The PDK used here is IHP SG13G2 with a modified .lib file: the timing, capacitance and power values were changed, while the .lef, .gds and wire RC files are unchanged. All results below are for the modified .lib, and differ from what the original PDK gives.

`src/rtl/seg7_pkg.sv`:
```
// seg7_pkg: shared segment table, idle pin constants and scan state type
package seg7_pkg;

    localparam logic [0:6] SEG_OFF = 7'b1111111;
    localparam logic [3:0] AN_OFF  = 4'b1111;

    localparam logic [0:6] HEX_SEG [16] = '{
        7'b0000001, 7'b1001111, 7'b0010010, 7'b0000110,
        7'b1001100, 7'b0100100, 7'b0100000, 7'b0001111,
        7'b0000000, 7'b0000100, 7'b0001000, 7'b1100000,
        7'b0110001, 7'b1000010, 7'b0110000, 7'b1111111
    };

    typedef enum logic {S_ON, S_DEAD} state_t;

endpackage

```
`src/rtl/seg7_hex_decode.sv`:
```
// seg7_hex_decode: nibble to active-low segments; F decodes to dark
module seg7_hex_decode
    import seg7_pkg::*;
(
    input  logic [3:0] nib,
    output logic [0:6] seg
);

    assign seg = HEX_SEG[nib];

endmodule

```
`src/rtl/seg7_scan_driver.sv`:
```
// seg7_scan_driver: 4-digit multiplexed 7-seg driver with frame-aligned load and blanking
module seg7_scan_driver
    import seg7_pkg::*;
#(
    parameter int PRESCALE     = 100000,
    parameter int BLANK_CYCLES = 1000
) (
    input  logic        clk,
    input  logic        rst_n,
    input  logic        load_valid,
    input  logic [15:0] load_data,
    output logic        load_ready,
    input  logic        lzb_en,
    input  logic [3:0]  blank_mask,
    output logic [0:6]  seg,
    output logic [3:0]  an,
    output logic        frame_done
);

    localparam logic [19:0] ON_LAST   = 20'(PRESCALE - BLANK_CYCLES - 1);
    localparam logic [19:0] DEAD_LAST = 20'(BLANK_CYCLES - 1);

    state_t      state, state_nx;
    logic [19:0] cnt, cnt_nx;
    logic [1:0]  digit, digit_nx;
    logic [15:0] disp, pend;
    logic        pend_full;
    logic [3:0]  nib, lz;
    logic [0:6]  dec;
    logic        dark;

    assign frame_done = state == S_DEAD && cnt == DEAD_LAST && digit == 2'd3;
    assign load_ready = !pend_full;
    assign nib        = disp[{digit, 2'b00} +: 4];
    assign lz[3]      = disp[15:12] == 4'h0;
    assign lz[2]      = lz[3] && disp[11:8] == 4'h0;
    assign lz[1]      = lz[2] && disp[7:4] == 4'h0;
    assign lz[0]      = 1'b0;
    assign dark       = blank_mask[digit] || nib == 4'hF || (lzb_en && lz[digit]);

    seg7_hex_decode u_dec (.nib(nib), .seg(dec));

    // slot sequencing: ON for PRESCALE-BLANK_CYCLES cycles, then dead time, then next digit
    always_comb begin
        state_nx = state;
        cnt_nx   = cnt + 20'd1;
        digit_nx = digit;
        if (state == S_ON && cnt == ON_LAST) begin
            state_nx = S_DEAD;
            cnt_nx   = '0;
        end else if (state == S_DEAD && cnt == DEAD_LAST) begin
            state_nx = S_ON;
            cnt_nx   = '0;
            digit_nx = digit + 2'd1;
        end
    end

    // scan state register
    always_ff @(posedge clk) begin
        if (!rst_n) begin
            state <= S_ON;
            cnt   <= '0;
            digit <= '0;
        end else begin
            state <= state_nx;
            cnt   <= cnt_nx;
            digit <= digit_nx;
        end
    end

    // pending word handshake; commit to display only at the frame boundary
    always_ff @(posedge clk) begin
        if (!rst_n) begin
            disp      <= '0;
            pend      <= '0;
            pend_full <= 1'b0;
        end else if (frame_done && pend_full) begin
            disp      <= pend;
            pend_full <= 1'b0;
        end else if (load_valid && !pend_full) begin
            pend      <= load_data;
            pend_full <= 1'b1;
        end
    end

    // registered pins: lit digit during ON, everything dark during dead time
    always_ff @(posedge clk) begin
        if (!rst_n) begin
            an  <= AN_OFF;
            seg <= SEG_OFF;
        end else begin
            an  <= state == S_ON ? ~(4'b0001 << digit) : AN_OFF;
            seg <= (state == S_ON && !dark) ? dec : SEG_OFF;
        end
    end

endmodule

```
`config.mk`:
```
export PLATFORM = ihp-sg13g2
export DESIGN_NAME = seg7_scan_driver
export DESIGN_NICKNAME = d
export VERILOG_FILES = /design/src/rtl/seg7_pkg.sv /design/src/rtl/seg7_hex_decode.sv /design/src/rtl/seg7_scan_driver.sv
export SDC_FILE = /design/constraint.sdc
export NUM_CORES = 1
export LEC_CHECK = 0
export BUFFER_PORTS_ARGS = -buffer_cell sg13g2_buf_2
export CAP_MARGIN = 20
export CORE_MARGIN = 24
export CORE_UTILIZATION = 25
export DETAILED_ROUTE_END_ITERATION = 7
export GPL_ROUTABILITY_DRIVEN = 0
export LIB_FILES = /design/modified/sg13g2_stdcell_typ_1p20V_25C.lib
export PLACE_DENSITY = 0.37
export SKIP_CTS_REPAIR_TIMING = 1
export SYNTH_ARGS = -nofsm -noshare
export SYNTH_HDL_FRONTEND = slang
export SYNTH_HIERARCHICAL = 1
export SYNTH_SLANG_ARGS = --single-unit
```
`constraint.sdc`:
```
create_clock -name clk -period 3.1 [get_ports clk]
set_input_delay 0.31 -clock clk [delete_from_list [all_inputs] [get_ports clk]]
set_output_delay 0.31 -clock clk [all_outputs]
set_load 0.1 [all_outputs]
```
`ihp-sg13g2_excerpts/config.mk`:
```
# From ihp-sg13g2/config.mk (excerpt)
# A value set with ?= is a default, which the design's own settings replace.
export DONT_USE_CELLS += \
sg13g2_lgcp_1 \
sg13g2_sighold \
sg13g2_slgcp_1 \
sg13g2_dfrbp_2
export IO_PLACER_V ?= Metal2
export IO_PLACER_H ?= Metal3
export MIN_ROUTING_LAYER    ?= Metal2
export MAX_ROUTING_LAYER    ?= Metal5
```
`ihp-sg13g2_excerpts/tech.lef`:
```
# From ihp-sg13g2/lef/sg13g2_tech.lef (excerpt)
LAYER Metal2
  TYPE ROUTING ;
  DIRECTION VERTICAL ;
  PITCH 0.48 ;
  WIDTH 0.20 ;
END Metal2
LAYER Metal3
  TYPE ROUTING ;
  DIRECTION HORIZONTAL ;
  PITCH 0.42 ;
  WIDTH 0.20 ;
END Metal3
LAYER Metal4
  TYPE ROUTING ;
  DIRECTION VERTICAL ;
  PITCH 0.48 ;
  WIDTH 0.20 ;
END Metal4
LAYER Metal5
  TYPE ROUTING ;
  DIRECTION HORIZONTAL ;
  PITCH 0.42 ;
  WIDTH 0.20 ;
END Metal5
# From ihp-sg13g2/lef/sg13g2_stdcell.lef (excerpt)
SITE CoreSite
  CLASS CORE ;
  SIZE 0.48 BY 3.78 ;
END CoreSite
```
`ihp-sg13g2_excerpts/setRC.tcl`:
```
# From ihp-sg13g2/setRC.tcl (excerpt)
# Resistance in kohm and capacitance in pF, per um of wire. Final timing uses extracted values instead.
set_layer_rc -layer Metal2 -resistance 2.53519E-03 -capacitance 1.69121E-04
set_layer_rc -layer Metal3 -resistance 1.54329E-03 -capacitance 1.82832E-04
set_layer_rc -layer Metal4 -resistance 6.31424E-04 -capacitance 1.66454E-04
set_layer_rc -layer Metal5 -resistance 6.84051E-04 -capacitance 8.57431E-05
set_wire_rc -signal -resistance 2.07259E-03 -capacitance 1.73072E-04
set_wire_rc -clock -resistance 2.48603E-03 -capacitance 1.44812E-04
```
`ihp-sg13g2_excerpts/modified/cells.lib`:
```
/* Modified .lib (not the original IHP SG13G2 values) */
/* Excerpt of the modified library that the flow read. It holds, for a selection of cell families,
   the type with the most instances after synthesis of the first run. Some cells of the worst setup
   path after synthesis of the first run are included. Some of that path's arcs have their delay
   table, with only the index points near the path's slews and loads. Further tables are examples,
   with their first few index points only. Everything else is left out. */
/* /design/modified/sg13g2_stdcell_typ_1p20V_25C.lib (modified) */
library (sg13g2_stdcell_typ_1p20V_25C) {
  delay_model : table_lookup;
  capacitive_load_unit (1,pf);
  leakage_power_unit : "1pW";
  time_unit : "1ns";
  voltage_unit : "1V";
  nom_voltage : 1.2;
  power_lut_template (POWER_7x7ds1) {
    variable_1 : input_transition_time;
    variable_2 : total_output_net_capacitance;
  }
  lu_table_template (TIMING_DELAY_7x7ds1) {
    variable_1 : input_net_transition;
    variable_2 : total_output_net_capacitance;
  }
  power_lut_template (passive_POWER_7x1ds1) {
    variable_1 : input_transition_time;
  }
  cell (sg13g2_a21oi_1) {
    area : 9.072;
    cell_leakage_power : 119.056;
    pin (Y) {
      direction : "output";
      function : "!((A1*A2)+B1)";
      timing () {
        related_pin : "A1";
        timing_sense : negative_unate;
        timing_type : combinational;
        cell_rise (TIMING_DELAY_7x7ds1) {
          index_1 ("0.0186, 0.0966, 0.174");
          index_2 ("0.001, 0.0234");
          values ( \
            "0.0370591, 0.141175", \
            "0.0573918, 0.166818", \
            "0.0685219, 0.188377" \
          );
        }
      }
      internal_power () {
        related_pin : "B1";
        rise_power (POWER_7x7ds1) {
          index_1 ("0.0186, 0.0966, 0.174");
          index_2 ("0.001, 0.0234");
          values ( \
            "0.00207249, 0.002486", \
            "0.00201756, 0.00225601", \
            "0.00215988, 0.00218527" \
          );
        }
      }
    }
    pin (A1) {
      direction : "input";
      capacitance : 0.00301392;
      rise_capacitance : 0.00298592;
      fall_capacitance : 0.00304192;
    }
    pin (A2) {
      direction : "input";
      capacitance : 0.00304949;
      rise_capacitance : 0.00309582;
      fall_capacitance : 0.00300316;
    }
    pin (B1) {
      direction : "input";
      capacitance : 0.00287829;
      rise_capacitance : 0.0029488;
      fall_capacitance : 0.00280779;
    }
  }
  cell (sg13g2_and2_1) {
    area : 9.072;
    cell_leakage_power : 176.141;
    pin (X) {
      direction : "output";
      function : "(A*B)";
      timing () {
        related_pin : "A";
        timing_sense : positive_unate;
        timing_type : combinational;
        cell_rise (TIMING_DELAY_7x7ds1) {
          index_1 ("0.0186, 0.0966");
          index_2 ("0.001, 0.0234");
          values ( \
            "0.0483972, 0.0986099", \
            "0.0718957, 0.122819" \
          );
        }
      }
    }
    pin (A) {
      direction : "input";
      capacitance : 0.00213575;
      rise_capacitance : 0.00213727;
      fall_capacitance : 0.00213422;
    }
    pin (B) {
      direction : "input";
      capacitance : 0.00213034;
      rise_capacitance : 0.00217518;
      fall_capacitance : 0.0020855;
    }
  }
  cell (sg13g2_buf_1) {
    area : 7.2576;
    cell_leakage_power : 205.19;
    pin (X) {
      direction : "output";
      function : "A";
      timing () {
        related_pin : "A";
        timing_sense : positive_unate;
        timing_type : combinational;
        cell_fall (TIMING_DELAY_7x7ds1) {
          index_1 ("0.0186, 0.0966");
          index_2 ("0.001, 0.0234");
          values ( \
            "0.062711, 0.12839", \
            "0.101723, 0.169142" \
          );
        }
      }
    }
    pin (A) {
      direction : "input";
      capacitance : 0.00248973;
      rise_capacitance : 0.002522;
      fall_capacitance : 0.00245746;
    }
  }
  cell (sg13g2_buf_4) {
    area : 14.5152;
    pin (X) {
      direction : "output";
      function : "A";
      timing () {
        related_pin : "A";
        timing_sense : positive_unate;
        timing_type : combinational;
        cell_fall (TIMING_DELAY_7x7ds1) {
          index_1 ("0.0186, 0.0966");
          index_2 ("0.001, 0.0936");
          values ( \
            "0.0743091, 0.150709", \
            "0.118816, 0.196415" \
          );
        }
      }
    }
    pin (A) {
      direction : "input";
      capacitance : 0.00407237;
      rise_capacitance : 0.00424512;
      fall_capacitance : 0.00389962;
    }
  }
  cell (sg13g2_dfrbpq_1) {
    area : 48.9888;
    cell_leakage_power : 1026.14;
    pin (Q) {
      direction : "output";
      function : "IQ";
      timing () {
        related_pin : "CLK";
        timing_sense : non_unate;
        timing_type : rising_edge;
        cell_fall (TIMING_DELAY_7x7ds1) {
          index_1 ("0.0186, 0.0966, 0.174");
          index_2 ("0.001, 0.0234, 0.039");
          values ( \
            "0.107999, 0.146383, 0.170612", \
            "0.134326, 0.172797, 0.197122", \
            "0.152024, 0.190475, 0.214773" \
          );
        }
      }
    }
    pin (CLK) {
      direction : "input";
      capacitance : 0.00290816;
      rise_capacitance : 0.00311782;
      fall_capacitance : 0.00266357;
      internal_power () {
        rise_power (passive_POWER_7x1ds1) {
          index_1 ("0.0186, 0.0966, 0.174");
          values ( \
            "0.010384, 0.0100209, 0.0100457" \
          );
        }
      }
    }
    pin (D) {
      direction : "input";
      capacitance : 0.0014906;
      rise_capacitance : 0.00148001;
      fall_capacitance : 0.00150121;
    }
    pin (RESET_B) {
      direction : "input";
      capacitance : 0.00534099;
      rise_capacitance : 0.00535142;
      fall_capacitance : 0.0053323;
    }
    ff (IQ,IQN) {
      clear : "RESET_B'";
      clocked_on : "CLK";
      next_state : "D";
    }
  }
  cell (sg13g2_inv_1) {
    area : 5.4432;
    cell_leakage_power : 89.4645;
    pin (Y) {
      direction : "output";
      function : "!(A)";
      timing () {
        related_pin : "A";
        timing_sense : negative_unate;
        timing_type : combinational;
        cell_rise (TIMING_DELAY_7x7ds1) {
          index_1 ("0.0186, 0.0966");
          index_2 ("0.001, 0.0234, 0.039");
          values ( \
            "0.0226212, 0.0933866, 0.140951", \
            "0.0438167, 0.140117, 0.189576" \
          );
        }
      }
    }
    pin (A) {
      direction : "input";
      capacitance : 0.00344094;
      rise_capacitance : 0.00350304;
      fall_capacitance : 0.00337885;
    }
  }
  cell (sg13g2_mux4_1) {
    area : 38.1024;
    cell_leakage_power : 739.31;
    pin (X) {
      direction : "output";
      function : "(A0*(!S0*!S1))+(A1*(S0*!S1))+(A2*(!S0*S1))+(A3*(S0*S1))";
      timing () {
        related_pin : "A0";
        timing_sense : positive_unate;
        timing_type : combinational;
        cell_rise (TIMING_DELAY_7x7ds1) {
          index_1 ("0.0186, 0.0966");
          index_2 ("0.001, 0.0234, 0.039");
          values ( \
            "0.149867, 0.236721, 0.285735", \
            "0.185786, 0.272787, 0.321819" \
          );
        }
      }
    }
    pin (A0) {
      direction : "input";
      capacitance : 0.00297717;
      rise_capacitance : 0.00302369;
      fall_capacitance : 0.00293064;
    }
    pin (A1) {
      direction : "input";
      capacitance : 0.00295292;
      rise_capacitance : 0.00299659;
      fall_capacitance : 0.00290927;
    }
    pin (A2) {
      direction : "input";
      capacitance : 0.00297572;
      rise_capacitance : 0.0030204;
      fall_capacitance : 0.00293105;
    }
    pin (A3) {
      direction : "input";
      capacitance : 0.00304181;
      rise_capacitance : 0.00308523;
      fall_capacitance : 0.00299838;
    }
    pin (S0) {
      direction : "input";
      capacitance : 0.00882619;
      rise_capacitance : 0.0105188;
      fall_capacitance : 0.00713358;
    }
    pin (S1) {
      direction : "input";
      capacitance : 0.00536931;
      rise_capacitance : 0.00542843;
      fall_capacitance : 0.0053102;
    }
  }
  cell (sg13g2_nand2_1) {
    area : 7.2576;
    cell_leakage_power : 100.745;
    pin (Y) {
      direction : "output";
      function : "!(A*B)";
    }
    pin (A) {
      direction : "input";
      capacitance : 0.00282821;
      rise_capacitance : 0.00286909;
      fall_capacitance : 0.00278734;
    }
    pin (B) {
      direction : "input";
      capacitance : 0.00291856;
      rise_capacitance : 0.00303411;
      fall_capacitance : 0.002803;
    }
  }
  cell (sg13g2_nand4_1) {
    area : 10.8864;
    pin (Y) {
      direction : "output";
      function : "!(A*B*C*D)";
      timing () {
        related_pin : "B";
        timing_sense : negative_unate;
        timing_type : combinational;
        cell_fall (TIMING_DELAY_7x7ds1) {
          index_1 ("0.0966, 0.174");
          index_2 ("0.001, 0.0234");
          values ( \
            "0.0737994, 0.213731", \
            "0.0878074, 0.236812" \
          );
        }
      }
    }
    pin (A) {
      direction : "input";
      capacitance : 0.00281361;
      rise_capacitance : 0.00284442;
      fall_capacitance : 0.00278279;
    }
    pin (B) {
      direction : "input";
      capacitance : 0.00295013;
      rise_capacitance : 0.00304484;
      fall_capacitance : 0.00285542;
    }
    pin (C) {
      direction : "input";
      capacitance : 0.00296849;
      rise_capacitance : 0.00307565;
      fall_capacitance : 0.00286133;
    }
    pin (D) {
      direction : "input";
      capacitance : 0.00293935;
      rise_capacitance : 0.00305884;
      fall_capacitance : 0.00281987;
    }
  }
  cell (sg13g2_nor3_1) {
    area : 9.072;
    cell_leakage_power : 189.217;
    pin (Y) {
      direction : "output";
      function : "!(A+B+C)";
      timing () {
        related_pin : "B";
        timing_sense : negative_unate;
        timing_type : combinational;
        cell_rise (TIMING_DELAY_7x7ds1) {
          index_1 ("0.0186, 0.0966");
          index_2 ("0.0648, 0.108");
          values ( \
            "0.499394, 0.797458", \
            "0.522948, 0.821545" \
          );
        }
      }
    }
    pin (A) {
      direction : "input";
      capacitance : 0.00286043;
      rise_capacitance : 0.00282162;
      fall_capacitance : 0.00289923;
    }
    pin (B) {
      direction : "input";
      capacitance : 0.00287115;
      rise_capacitance : 0.00286202;
      fall_capacitance : 0.00288029;
    }
    pin (C) {
      direction : "input";
      capacitance : 0.00275382;
      rise_capacitance : 0.00282737;
      fall_capacitance : 0.00268027;
    }
  }
  cell (sg13g2_nor4_1) {
    area : 10.8864;
    pin (Y) {
      direction : "output";
      function : "!(A+B+C+D)";
      timing () {
        related_pin : "A";
        timing_sense : negative_unate;
        timing_type : combinational;
        cell_rise (TIMING_DELAY_7x7ds1) {
          index_1 ("0.0186, 0.0966");
          index_2 ("0.001, 0.0234, 0.039");
          values ( \
            "0.0915373, 0.302256, 0.447116", \
            "0.111517, 0.322852, 0.468079" \
          );
        }
      }
    }
    pin (A) {
      direction : "input";
      capacitance : 0.00283741;
      rise_capacitance : 0.00280478;
      fall_capacitance : 0.00287004;
    }
    pin (B) {
      direction : "input";
      capacitance : 0.00285285;
      rise_capacitance : 0.00284418;
      fall_capacitance : 0.00286151;
    }
    pin (C) {
      direction : "input";
      capacitance : 0.00282371;
      rise_capacitance : 0.00283686;
      fall_capacitance : 0.00281056;
    }
    pin (D) {
      direction : "input";
      capacitance : 0.00269096;
      rise_capacitance : 0.00277824;
      fall_capacitance : 0.00260369;
    }
  }
  cell (sg13g2_o21ai_1) {
    area : 9.072;
    cell_leakage_power : 173.497;
    pin (Y) {
      direction : "output";
      function : "!((A1+A2)*B1)";
      timing () {
        related_pin : "A1";
        timing_sense : negative_unate;
        timing_type : combinational;
        cell_rise (TIMING_DELAY_7x7ds1) {
          index_1 ("0.0186, 0.0966, 0.174");
          index_2 ("0.001, 0.0234");
          values ( \
            "0.0614942, 0.205737", \
            "0.0877204, 0.235549", \
            "0.104773, 0.261064" \
          );
        }
      }
      internal_power () {
        related_pin : "B1";
        rise_power (POWER_7x7ds1) {
          index_1 ("0.0186, 0.0966");
          index_2 ("0.001, 0.0234");
          values ( \
            "0.00110473, 0.00143974", \
            "0.00100468, 0.00128577" \
          );
        }
      }
    }
    pin (A1) {
      direction : "input";
      capacitance : 0.00296696;
      rise_capacitance : 0.00304848;
      fall_capacitance : 0.00288545;
    }
    pin (A2) {
      direction : "input";
      capacitance : 0.00293973;
      rise_capacitance : 0.00310424;
      fall_capacitance : 0.00277522;
    }
    pin (B1) {
      direction : "input";
      capacitance : 0.00282447;
      rise_capacitance : 0.00290367;
      fall_capacitance : 0.00274528;
    }
  }
  cell (sg13g2_or3_1) {
    area : 12.7008;
    cell_leakage_power : 242.627;
    pin (X) {
      direction : "output";
      function : "(A+B+C)";
      timing () {
        related_pin : "A";
        timing_sense : positive_unate;
        timing_type : combinational;
        cell_rise (TIMING_DELAY_7x7ds1) {
          index_1 ("0.0186, 0.0966");
          index_2 ("0.001, 0.0234, 0.039");
          values ( \
            "0.0509996, 0.104436, 0.138967", \
            "0.0832992, 0.137047, 0.171546" \
          );
        }
      }
    }
    pin (A) {
      direction : "input";
      capacitance : 0.00249046;
      rise_capacitance : 0.00250062;
      fall_capacitance : 0.00248031;
    }
    pin (B) {
      direction : "input";
      capacitance : 0.00242652;
      rise_capacitance : 0.0024618;
      fall_capacitance : 0.00239124;
    }
    pin (C) {
      direction : "input";
      capacitance : 0.00230696;
      rise_capacitance : 0.00239941;
      fall_capacitance : 0.00221451;
    }
  }
  cell (sg13g2_tiehi) {
    area : 7.2576;
    cell_leakage_power : 53.4208;
    pin (L_HI) {
      direction : "output";
      function : "1";
    }
  }
  cell (sg13g2_xnor2_1) {
    area : 14.5152;
    cell_leakage_power : 262.935;
    pin (Y) {
      direction : "output";
      function : "!(A^B)";
      timing () {
        related_pin : "A";
        timing_sense : non_unate;
        timing_type : combinational;
        cell_rise (TIMING_DELAY_7x7ds1) {
          index_1 ("0.0186, 0.0966, 0.174");
          index_2 ("0.001, 0.0234");
          values ( \
            "0.0511323, 0.17523", \
            "0.0770215, 0.205468", \
            "0.0931044, 0.231585" \
          );
        }
      }
    }
    pin (A) {
      direction : "input";
      capacitance : 0.00489096;
      rise_capacitance : 0.00491983;
      fall_capacitance : 0.00486208;
    }
    pin (B) {
      direction : "input";
      capacitance : 0.00442683;
      rise_capacitance : 0.00444536;
      fall_capacitance : 0.0044083;
    }
  }
}
```
Results with the modified .lib:
-- Word-level counts from Yosys, hierarchy flattened
Memories as Yosys holds them, arrays and structs flattened. A register that Yosys moved wholly into a read port is not among the register bits.
Index checks and enable logic that the tools add are counted.
- word-level logic and storage cells: 53
- flip-flop bits (word level): 60
- input bits: 24
- ROM bits: 112
- memories: 1
- $add $sub $neg: 2
- equal/unequal tests: 4
- magnitude comparators: 1
- reduce and logical (&&, ||, !) cells: 24
- shift operators: 2
- muxes and demuxes: 6
- bitwise operators: 6
- memory list (memory ; depth ; width ; read ports ; clocked after Yosys merged registers in ; write ports ; RTL line ; source):
    (no name shown) ; 16 ; 7 ; 1 ; 1 ; 0 ; seg7_hex_decode.sv:9 ; assign seg = HEX_SEG[nib];
- operators by type and width (cell ; count):
    adder 20 x 1 -> 20 bit, second input constant ; 1
    equality test 20 x 10 -> 1 bit, second input constant ; 1
    equality test 20 x 17 -> 1 bit, second input constant ; 1
    indexed part select 16 x 5 -> 4 bit ; 1
    zero test 4 bit ; 3
    logical AND 1 bit ; 9
    AND reduction 2 bit ; 3
    inverter 4 -> 5 bit ; 1
    binary-select mux 1 bit (select 2 bit) ; 2
    equality test 4 bit, second input constant ; 1
    2-to-1 mux 1 bit ; 4
    inverter 1 bit ; 4
    inverter 4 bit ; 1
    OR reduction 2 bit ; 2
    left shift 1 x 2 -> 4 bit, first input constant ; 1
    zero test 1 bit ; 3
    < comparator 2 x 3 -> 1 bit, second input constant ; 1
    OR reduction 3 bit ; 1
    adder 2 x 1 -> 2 bit, second input constant ; 1
    equality test 2 bit, second input constant ; 1
    logical OR 1 bit ; 2
    nonzero test 2 bit ; 1

-- Depth between registers and ports, before layout
Gate-level depths: netlist of the first run.
- word-level depth: 11
- depth in mapped cells: 8
- depth with buffers taken out: 6

-- Cells and area by module
The synthesis of the first run kept the hierarchy.
- by module, submodules not included (module ; cells an instance ; seq. area each (µm²) ; area an instance (µm²) ; instances):
    seg7_scan_driver ; 336 ; 3282.2 ; 6063.7 ; 1
    seg7_hex_decode ; 33 ; 0.0 ; 341.1 ; 1

-- Least setup slack after synthesis of the first run
No wires, ideal clock.
- path type: register -> output
- from: register cnt[3]
- to: output port frame_done
- slack: 1.428 ns
- required time: 2.790 ns
- stages on the path, launching flop included: 6
- data arrival time: 1.362 ns
- buffers on the path: 2
- cell sequence: dfrbpq_1 nor4_1 nand4_1 buf_1 buf_4 nor3_1
- word-level cells in the longest chain between the ends: 3
- ends and longest elaborated chain (element ; RTL line ; source):
    start, declared ; seg7_scan_driver.sv:24 ; logic [19:0] cnt, cnt_nx;
    start signal, assigned ; seg7_scan_driver.sv:66 ; cnt <= cnt_nx;
    equality test 20 x 10 -> 1 bit ; seg7_scan_driver.sv:32 ; assign frame_done = state == S_DEAD && cnt == DEAD_LAST && digit == 2'd3;
    logical AND 1 bit (2 in a row) ; seg7_scan_driver.sv:32 ;
    end, declared ; seg7_scan_driver.sv:17 ; output logic frame_done
Every way passes these cells.

-- Final worst setup path of the first run
Ends and elaborated chain as after synthesis.

-- Cells and area after synthesis of the first run, for the excerpt's cell types
- cells by type (cell type ; count ; area of all instances (µm²)):
    dfrbpq_1 ; 67 ; 3282.2
    a21oi_1 ; 39 ; 353.8
    nand2_1 ; 32 ; 232.2
    o21ai_1 ; 28 ; 254.0
    nor3_1 ; 24 ; 217.7
    nand4_1 ; 14 ; 152.4
    inv_1 ; 13 ; 70.8
    xnor2_1 ; 12 ; 174.2
    buf_1 ; 12 ; 87.1
    nor4_1 ; 8 ; 87.1
    buf_4 ; 7 ; 101.6
    mux4_1 ; 5 ; 190.5
    or3_1 ; 4 ; 50.8
    and2_1 ; 3 ; 27.2
    tiehi ; 1 ; 7.3
    other types (22) ; 100 ; 1115.9
    all cells ; 369 ; 6404.8

-- Cell delays on the worst setup path before layout of the first run
No wires, ideal clock.
- path type: register -> output
- launch clock arrival: 0.0000 ns
- arc by arc (cell type ; arc ; edges ; slew at the input (ns) ; fanout ; load (pF) ; cell delay (ns)):
    dfrbpq_1 ; CLK->Q ; rise->fall ; 0.0000 ; 6 ; 0.0189 ; 0.1323
    nor4_1 ; A->Y ; fall->rise ; 0.0460 ; 2 ; 0.0052 ; 0.1378
    nand4_1 ; B->Y ; rise->fall ; 0.1180 ; 1 ; 0.0025 ; 0.0869
    buf_1 ; A->X ; fall->fall ; 0.0584 ; 4 ; 0.0162 ; 0.1277
    buf_4 ; A->X ; fall->fall ; 0.0706 ; 10 ; 0.0288 ; 0.1272
    nor3_1 ; B->Y ; fall->rise ; 0.0454 ; 1 ; 0.1000 ; 0.7505
- data arrival time: 1.3625 ns
- required time: 2.7900 ns
- slack: 1.4275 ns

Results with the modified .lib:
==> metrics.cfg, run 1 <==
[outcome]
outcome = finished with violations
violations = fanout limit

[worst_setup_path]
critPathTopFamily = simple AND/OR/NAND/NOR gates
reg2reg_depth = 6
max_stage_delay_ps = 370
cp_max_fo = 8
crit_path_cell_trace = nor4_1, nand4_1, nor3_1, buf_2
path_class = register to output port
r2r_start = digit[1]
crit_path_start_kind = register
r2r_setup_slack_ps = 1640
critPathRequiredTime_ps = 2790
worst-path-buf-inv = 1
r2r_end = seg[6]
worst_setup_path_end_kind = output port
crit_arrival_ps = 1520
crit_slowest_cell = nand4_1

[timing]
worstMarginPinSlew_ps = 400.6
fin_ws_ps = 1271
slew_viol_final = 0
slew_headroom_pct = 84.02
tns_ps = 0
drv_fanout = 1
final_hold_viol_count = 0
max_freq_mhz = 546.6
setup_viol = 0
rsz0062_at_grt = false
finalCriticalPeriod_ps = 1829
fin_worst_skew_ps = 4.220
timing.final.crit_share_pct = 59.01

[die]
ios = 37
die_h_um = 208.1
initial_core_util_pct = 25.86
fp.dieW_um = 208.1
fp.dieArea_mm2 = 0.04329
tap_cells = 0
core_mm2 = 0.02477
fp-row-count = 41

[routing]
routed_via_density = 5.632
drcViolationCount = 0
num_vias = 2844
wl_um = 12070
dr.first_iter.drc_count = 87
wl_per_cell_um = 23.89
drt_pass1_iterations = 5
drtAntennaViolNets = 0

[cells_and_area]
fin_util_pct = 32.12
drive_above_1_share_pct = 14.46
finalNetCount = 518
antenna-diode-count = 0
fin_area_mm2 = 0.007958
fillCellCount = 1688
areaGrowthSynthToFinish_pct = 24.25
layout_common_cells = dfrbpq_1, tiehi, buf_2

[clock_tree]
cts_tree = done
ctsRootBufferMaster = buf_8
htree_levels = 4
clk_pin_slew_ps = 40
clk_path_buf_depth = 2
clkLatencyLatePin_ps = 380
clkSinkCount = 67
cts-buffers-inserted = 17

[synthesis]
synth_top_cell_area_share_pct = 51.25
synth_area_leaders = dfrbpq_1, a21oi_1, o21ai_1, nand3_1, nand2_1
avgSynthCellArea_um2 = 17.36
yosysTopAreaCell = dfrbpq_1
ys_ff_latch = 67
post_synth_num_cell_types = 37
postSynthCellCount = 369
yosys_warnings = 4
synth_ff_type = dfrbpq_1
yosysSeqAreaShare_pct = 51.25
netlist_area_mm2 = 0.006405

[power]
p_clk_share_pct = 41.8
p_switching_mw = 0.4035
p_seq_share_pct = 54.7
finalPower_mw = 2.037
combPwrFrac_pct = 3.5
p_int_mw = 1.633
ir_drop_mv = 2.303
leakage_nw = 1075
swShare_pct = 19.81
power_density_mw_per_mm2 = 256.0

[global_routing]
overflow = 0
antenna_found_initial = 0
track_usage_pct = 4.006
grt_first_pass_wirelength_um = 19140
grt_max_degree = 17
grt_pass1_vias = 3104

[placement]
io_buffers = 36
hpwl_um = 9130
place_area_mm2 = 0.007091
pre_cts_ws_ps = 1640

[worst_hold_path]
hp-start = load_data[11]
whs_path_depth = 3
hold_path.class = input port to register
hold_path_end = pend[11]

[job]
drv_cap = 0

==> how the worst max path moves through the flow <==
stage	startpoint	end	slack, ps	cells past startpoint
after floorplan	cnt[3]	frame_done	1430	5
after global placement	digit[1]	seg[6]	1650	6
after detailed placement	digit[1]	seg[4]	1640	6
after CTS	cnt[3]	frame_done	1230	4
after global routing	cnt[3]	frame_done	1130	4
final	cnt[3]	frame_done	1270	4
==> area by class of cell <==
| class | instances | area, µm² | area share, % |
|---|---|---|---|
| sequential | 67 | 3282 | 41.24 |
| multi-input combinational | 257 | 2667 | 33.52 |
| clock buffer | 30 | 867.3 | 10.90 |
| timing repair buffer | 70 | 573.4 | 7.205 |
| tie | 67 | 486.3 | 6.110 |
| inverter | 14 | 81.65 | 1.026 |
==> cell usage after synthesis (4+ instances only) <==
cell,instances
nand2b_1,19
buf_8,5
inv_1,13
buf_2,5
o21ai_1,28
xnor2_1,12
mux4_1,5
or3_1,4
a21oi_1,39
buf_4,7
buf_1,12
nand4_1,14
nand2_1,32
nor2b_1,6
nor3_1,24
nor4_1,8
nand3_1,26
dfrbpq_1,67
a221oi_1,5
nor2_1,9
==> power groups by stage <==
| stage | Sequential [mW] | Clock [mW] | Combinational [mW] |
|---|---|---|---|
| floorplan | 1.14 | 0 | 0.0365 |
| global placement | 1.13 | 0 | 0.0727 |
| detailed placement | 1.13 | 0 | 0.0726 |
| CTS | 1.11 | 0.879 | 0.0729 |
| global route | 1.12 | 0.917 | 0.0809 |
| finish | 1.11 | 0.851 | 0.0720 |
==> worst reg2reg max path: stages (launching register included) <==
cell      delay (ps)
dfrbpq_1         170
buf_1            250
mux4_1           240
buf_1            180
buf_1            170
nand4_1          270
nand4_1           90
==> registers in the layout (all words and copies together), names as in the netlist <==
| name | count |
|---|---|
| pend | 16 |
| state | 1 |
| pend_full | 1 |
| disp | 16 |
| cnt | 20 |
| an | 4 |
| digit | 2 |
| seg | 7 |
==> kinds of logic after synthesis <==
| logic type | Yosys count | share of synthesized area (%) |
|---|---|---|
| other | 1 | 0.1133 |
| DFF | 67 | 51.25 |
| buffers and inverters | 44 | 6.997 |
| AOI/OAI and AO/OA | 74 | 11.05 |
| xor gates and xnor gates | 15 | 3.399 |
| and+or+nand+nor | 160 | 23.37 |
| muxes | 8 | 3.824 |
==> metrics by stage <==
step	hold slack, ps	std cells
detailed placement	209.2	475
floorplan	194.6	435
global route	53.53	505
CTS	63.55	505
finish	80.64	505
global placement	209.8	475
==> routing by layer <==
layer   vias to the layer above  wire, µm  global-route usage [%]  share of wire [%]
Metal1                     1562         -                       -                  -
Metal2                     1266      5665                   8.847                 47
Metal3                       16      6271                   7.312                 52
Metal5                        -         0                       0                  0
Metal4                        0       128                       0                1.1
No activity file was read; power rests on OpenSTA's default activity.
==> run 2, diff against run 1 <==
==> constraint.sdc (replaced) <==
create_clock -name clk -period 1.75 [get_ports clk]
set_input_delay 0.175 -clock clk [delete_from_list [all_inputs] [get_ports clk]]
set_output_delay 0.175 -clock clk [all_outputs]
set_load 0.1 [all_outputs]
Results with the modified .lib:
==> run 2 against run 1 <==
Die area stayed put. Total power is 78% higher. Clock-buffer cell count stayed put. Clock power is 76% higher. Register-to-register slack worse by 1200 ps. Critical endpoint unchanged. Non-clock buffer count is 19 higher. The flow still finishes with violations (fanout limit). Sequential power is 77% higher. Via count is 2.3% higher. First-iteration DRC count is 22% higher. Sequential cell count stayed put. Clock skew is 14 ps higher.
==> metrics.cfg, run 2 (synthesis gave the netlist of run 1 again) <==
[clock_tree]
htree_levels = 4
clk_pin_slew_ps = 40
clk_path_buf_depth = 2
cts-buffers-inserted = 17
clkLatencyLatePin_ps = 390
ctsRootBufferMaster = buf_8
cts_tree = done
clkSinkCount = 67

[power]
swShare_pct = 19.69
p_int_mw = 2.904
combPwrFrac_pct = 3.9
ir_drop_mv = 4.032
p_clk_share_pct = 41.5
p_seq_share_pct = 54.5
p_switching_mw = 0.7125
leakage_nw = 1080
power_density_mw_per_mm2 = 438.1

[worst_setup_path]
r2r_setup_slack_ps = 490
path_class = register to output port
critPathRequiredTime_ps = 1570
cp_max_fo = 8
crit_arrival_ps = 1370
crit_path_start_kind = register
worst_setup_path_end_kind = output port

[routing]
metal4_length_um = 36
num_vias = 2910
routed_via_density = 5.553
drt_pass1_iterations = 4
wl_um = 12200
wl_metal3_um = 6153
drtAntennaViolNets = 0
wl_metal2_um = 6007
drcViolationCount = 0
dr.first_iter.drc_count = 106
wl_per_cell_um = 23.28

[worst_hold_path]
hold_path.class = input port to register

[timing]
fin_ws_ps = 205.3
rsz0062_at_grt = false
setup_viol = 0
tns_ps = 0
final_hold_viol_count = 0
drv_fanout = 1
slew_viol_final = 0
finalCriticalPeriod_ps = 1545
worstMarginPinSlew_ps = 291.0
slew_headroom_pct = 88.39
timing.final.crit_share_pct = 88.27
max_freq_mhz = 647.4
fin_worst_skew_ps = 18.37
holdWs_ps = 6.459

[cells_and_area]
drive_above_1_share_pct = 14.31
seq_area_mm2 = 0.003282
largest_register_ffs = 20
fin_area_mm2 = 0.008259
fin_util_pct = 33.34
multiInputGateArea_mm2 = 0.002667
layout_common_cells = dfrbpq_1, tiehi, buf_2
finalNetCount = 537
areaGrowthSynthToFinish_pct = 28.95
reg.largest.list = cnt: 20 flops, disp: 16 flops, pend: 16 flops
regMostFlops = cnt
antenna-diode-count = 0
fillCellCount = 1611

[outcome]
outcome = finished with violations
violations = fanout limit

[placement]
place_area_mm2 = 0.007105
hpwl_um = 9300
io_buffers = 36
pre_cts_ws_ps = 439.8

[die]
die_h_um = 208.1
initial_core_util_pct = 25.86
fp-row-count = 41
fp.dieW_um = 208.1
fp.dieArea_mm2 = 0.04329
core_mm2 = 0.02477
tap_cells = 0
ios = 37

[global_routing]
overflow = 0
grt_max_degree = 17
grt_pass1_vias = 3103
antenna_found_initial = 0
track_usage_pct = 4.045
grt_first_pass_wirelength_um = 19400

[job]
drv_cap = 0

-- run 2: final cells by class --
type | count | area share (%)
clock buffers | 30 | 10.50
inverters | 14 | 0.9886
multi-input cells | 257 | 32.29
flip-flops and latches | 67 | 39.74
tie cells | 67 | 5.888
repair buffers | 89 | 10.59
-- run 2: worst max-delay path, cell delays in order (launching register included) --
cell and delay, ps:
dfrbpq_1 220, buf_2 210, nand2_1 110, nor3_1 180, buf_4 270
-- run 2: metal layers --
metal / part of all wire, % / global-route usage (%) / vias to the layer above
Metal1: - / - / 1596
Metal2: 49 / 9.114 / 1293
Metal3: 50 / 7.239 / 21
Metal4: 0.30 / 0 / 0
Metal5: 0 / 0 / -
-- run 2: through the flow --
| step | total power, mW | cells |
|---|---|---|
| after floorplan | 2.083 | 435 |
| after global placement | 2.123 | 477 |
| after detailed placement | 2.124 | 477 |
| after CTS | 3.655 | 507 |
| after global routing | 3.763 | 524 |
| final | 3.618 | 524 |
-- run 2: power groups by stage --
stage | combinational, mW | sequential, mW | clock [mW]
floorplan | 0.0647 | 2.02 | 0
global placement | 0.128 | 2.00 | 0
detailed placement | 0.128 | 2.00 | 0
CTS | 0.129 | 1.97 | 1.55
global route | 0.160 | 1.98 | 1.63
finish | 0.142 | 1.97 | 1.50
-- run 2: final timing paths --
kind / from / to / cells after the start
setup / recovery: digit[0] / frame_done / 4
hold / removal: load_valid / pend_full / 3
setup reg to reg: digit[0] / seg[3] / 7
hold reg to reg: pend[14] / disp[14] / 2
==> run 3, diff against run 2 <==
--- a/config.mk
+++ b/config.mk
@@ -8,11 +8,11 @@
 export BUFFER_PORTS_ARGS = -buffer_cell sg13g2_buf_2
 export CAP_MARGIN = 20
 export CORE_MARGIN = 24
-export CORE_UTILIZATION = 25
+export CORE_UTILIZATION = 59
 export DETAILED_ROUTE_END_ITERATION = 7
 export GPL_ROUTABILITY_DRIVEN = 0
 export LIB_FILES = /design/modified/sg13g2_stdcell_typ_1p20V_25C.lib
-export PLACE_DENSITY = 0.37
+export PLACE_DENSITY = 0.79
 export SKIP_CTS_REPAIR_TIMING = 1
 export SYNTH_ARGS = -nofsm -noshare
 export SYNTH_HDL_FRONTEND = slang
Results with the modified .lib:
==> run 3 against run 2 <==
The flow still finishes with violations (fanout limit). Sequential share of layout area up 1.6 points. Total power fell by 15%. Clock power shrank 37%. Worst setup slack got worse by 20 ps. Wire length is 5.3% lower. Critical endpoint unchanged. Largest power group unchanged. Clock-buffer cell count unchanged.
==> metrics.cfg, run 3 (synthesis gave the netlist of run 1 again) <==
[outcome]
outcome = finished with violations
violations = fanout limit

[worst_setup_path]
cp_max_fo = 6
crit_arrival_ps = 1390
r2r_end = disp[11]
crit_path_start_kind = register
cp-endpoint = frame_done
r2r_start = digit[0]
critPathLaunch = cnt[3]
worst_setup_path_end_kind = output port
reg2reg_depth = 6
path_class = register to output port
r2r_setup_slack_ps = 440
critPathRequiredTime_ps = 1570

[cells_and_area]
reg.largest.list = cnt: 20 flops, disp: 16 flops, pend: 16 flops
multiInputGateArea_mm2 = 0.002667
areaGrowthSynthToFinish_pct = 23.97
drive_above_1_share_pct = 13.99
antenna-diode-count = 0
regMostFlops = cnt
fillCellCount = 442
seq_area_mm2 = 0.003282
largest_register_ffs = 20
layout_common_cells = dfrbpq_1, tiehi, buf_2
finalNetCount = 542

[die]
fp-row-count = 26
tap_cells = 0
fp.dieArea_mm2 = 0.02316
die_h_um = 152.2
ios = 37
initial_core_util_pct = 62.57
core_mm2 = 0.01024
fp.dieW_um = 152.2

[routing]
drtAntennaViolNets = 0
wl_metal3_um = 5017
routed_via_density = 5.830
metal4_length_um = 411
wl_metal2_um = 6112
wl_per_cell_um = 21.83
drt_pass1_iterations = 4
wl_um = 11550
drcViolationCount = 0
dr.first_iter.drc_count = 227
num_vias = 3084

[placement]
hpwl_um = 8427
io_buffers = 36

[power]
swShare_pct = 18.53
p_int_mw = 2.497
leakage_nw = 253.7
ir_drop_mv = 4.548
p_seq_share_pct = 64.3
combPwrFrac_pct = 4.8
p_clk_share_pct = 31.0
power_density_mw_per_mm2 = 386.0
p_switching_mw = 0.5679

[timing]
holdWs_ps = 26.34
drv_fanout = 1
finalCriticalPeriod_ps = 1565
slew_viol_final = 0
setup_viol = 0
final_hold_viol_count = 0
rsz0062_at_grt = false
fin_worst_skew_ps = 3.109
timing.final.crit_share_pct = 89.43
worstMarginPinSlew_ps = 268.7
slew_headroom_pct = 89.29
tns_ps = 0
max_freq_mhz = 639.0

[clock_tree]
clk_path_buf_depth = 2
cts-buffers-inserted = 17
cts_tree = done
clk_pin_slew_ps = 40
ctsRootBufferMaster = buf_4
htree_levels = 4
clkSinkCount = 67
clkLatencyLatePin_ps = 420

[job]
drv_cap = 0

[worst_hold_path]
hold_path.class = input port to register
whs_path_depth = 3

[global_routing]
antenna_found_initial = 0
track_usage_pct = 6.687
grt_max_degree = 17
overflow = 0
grt_first_pass_wirelength_um = 18140
grt_pass1_vias = 3060

[run 3: critical path: stages (launching register included)]
cell and delay, ps:
dfrbpq_1 160, nor4_1 170, nand4_1 240, nor3_1 120
buf_2 290
[run 3: worst min path at each step]
| stage | slack (ps) | endpoint | startpoint |
|---|---|---|---|
| 3_5_place_dp | 210 | disp[1] | pend[1] |
| 3_3_place_gp | 200 | disp[15] | pend[15] |
| 4_1_cts | -120 | pend[0] | load_data[0] |
| 5_1_grt | 20 | seg[3] | lzb_en |
| 2_1_floorplan | 190 | disp[0] | pend[0] |
| 6_report | 30 | seg[2] | lzb_en |
[run 3: layout make-up]
type,instances,area share (%)
clock buffer,30,6.421
inverter,14,1.028
multi-input combinational,257,33.59
sequential,67,41.34
tie,67,6.124
timing repair buffer,94,11.49
[run 3: routing by layer]
layer,global-route usage (%),vias up,part of all wire (%)
Metal5,0,-,0.061
Metal4,0.03869,2,3.6
Metal3,10.53,86,43
Metal2,16.91,1388,53
Metal1,-,1608,-
[run 3: per-stage QoR]
step                util [%]  instance area [µm²]  power (mW)  setup slack, ps  cells
finish                 77.56                 7940       3.065            185.0    529
global route           77.56                 7940       3.181            34.01    529
CTS                    74.41                 7617       3.071            97.47    507
detailed placement     69.43                 7107       2.119            476.4    477
global placement       69.43                 7107       2.116            531.0    477
floorplan                  -                 6884       2.083            212.5    435
[run 3: power groups by stage]
stage / Clock (mW) / Sequential (mW) / Combinational [mW]
after floorplan: 0 / 2.02 / 0.0647
after global placement: 0 / 1.99 / 0.123
after detailed placement: 0 / 1.99 / 0.125
after CTS: 0.976 / 1.97 / 0.126
after global routing: 1.05 / 1.97 / 0.161
final: 0.949 / 1.97 / 0.146
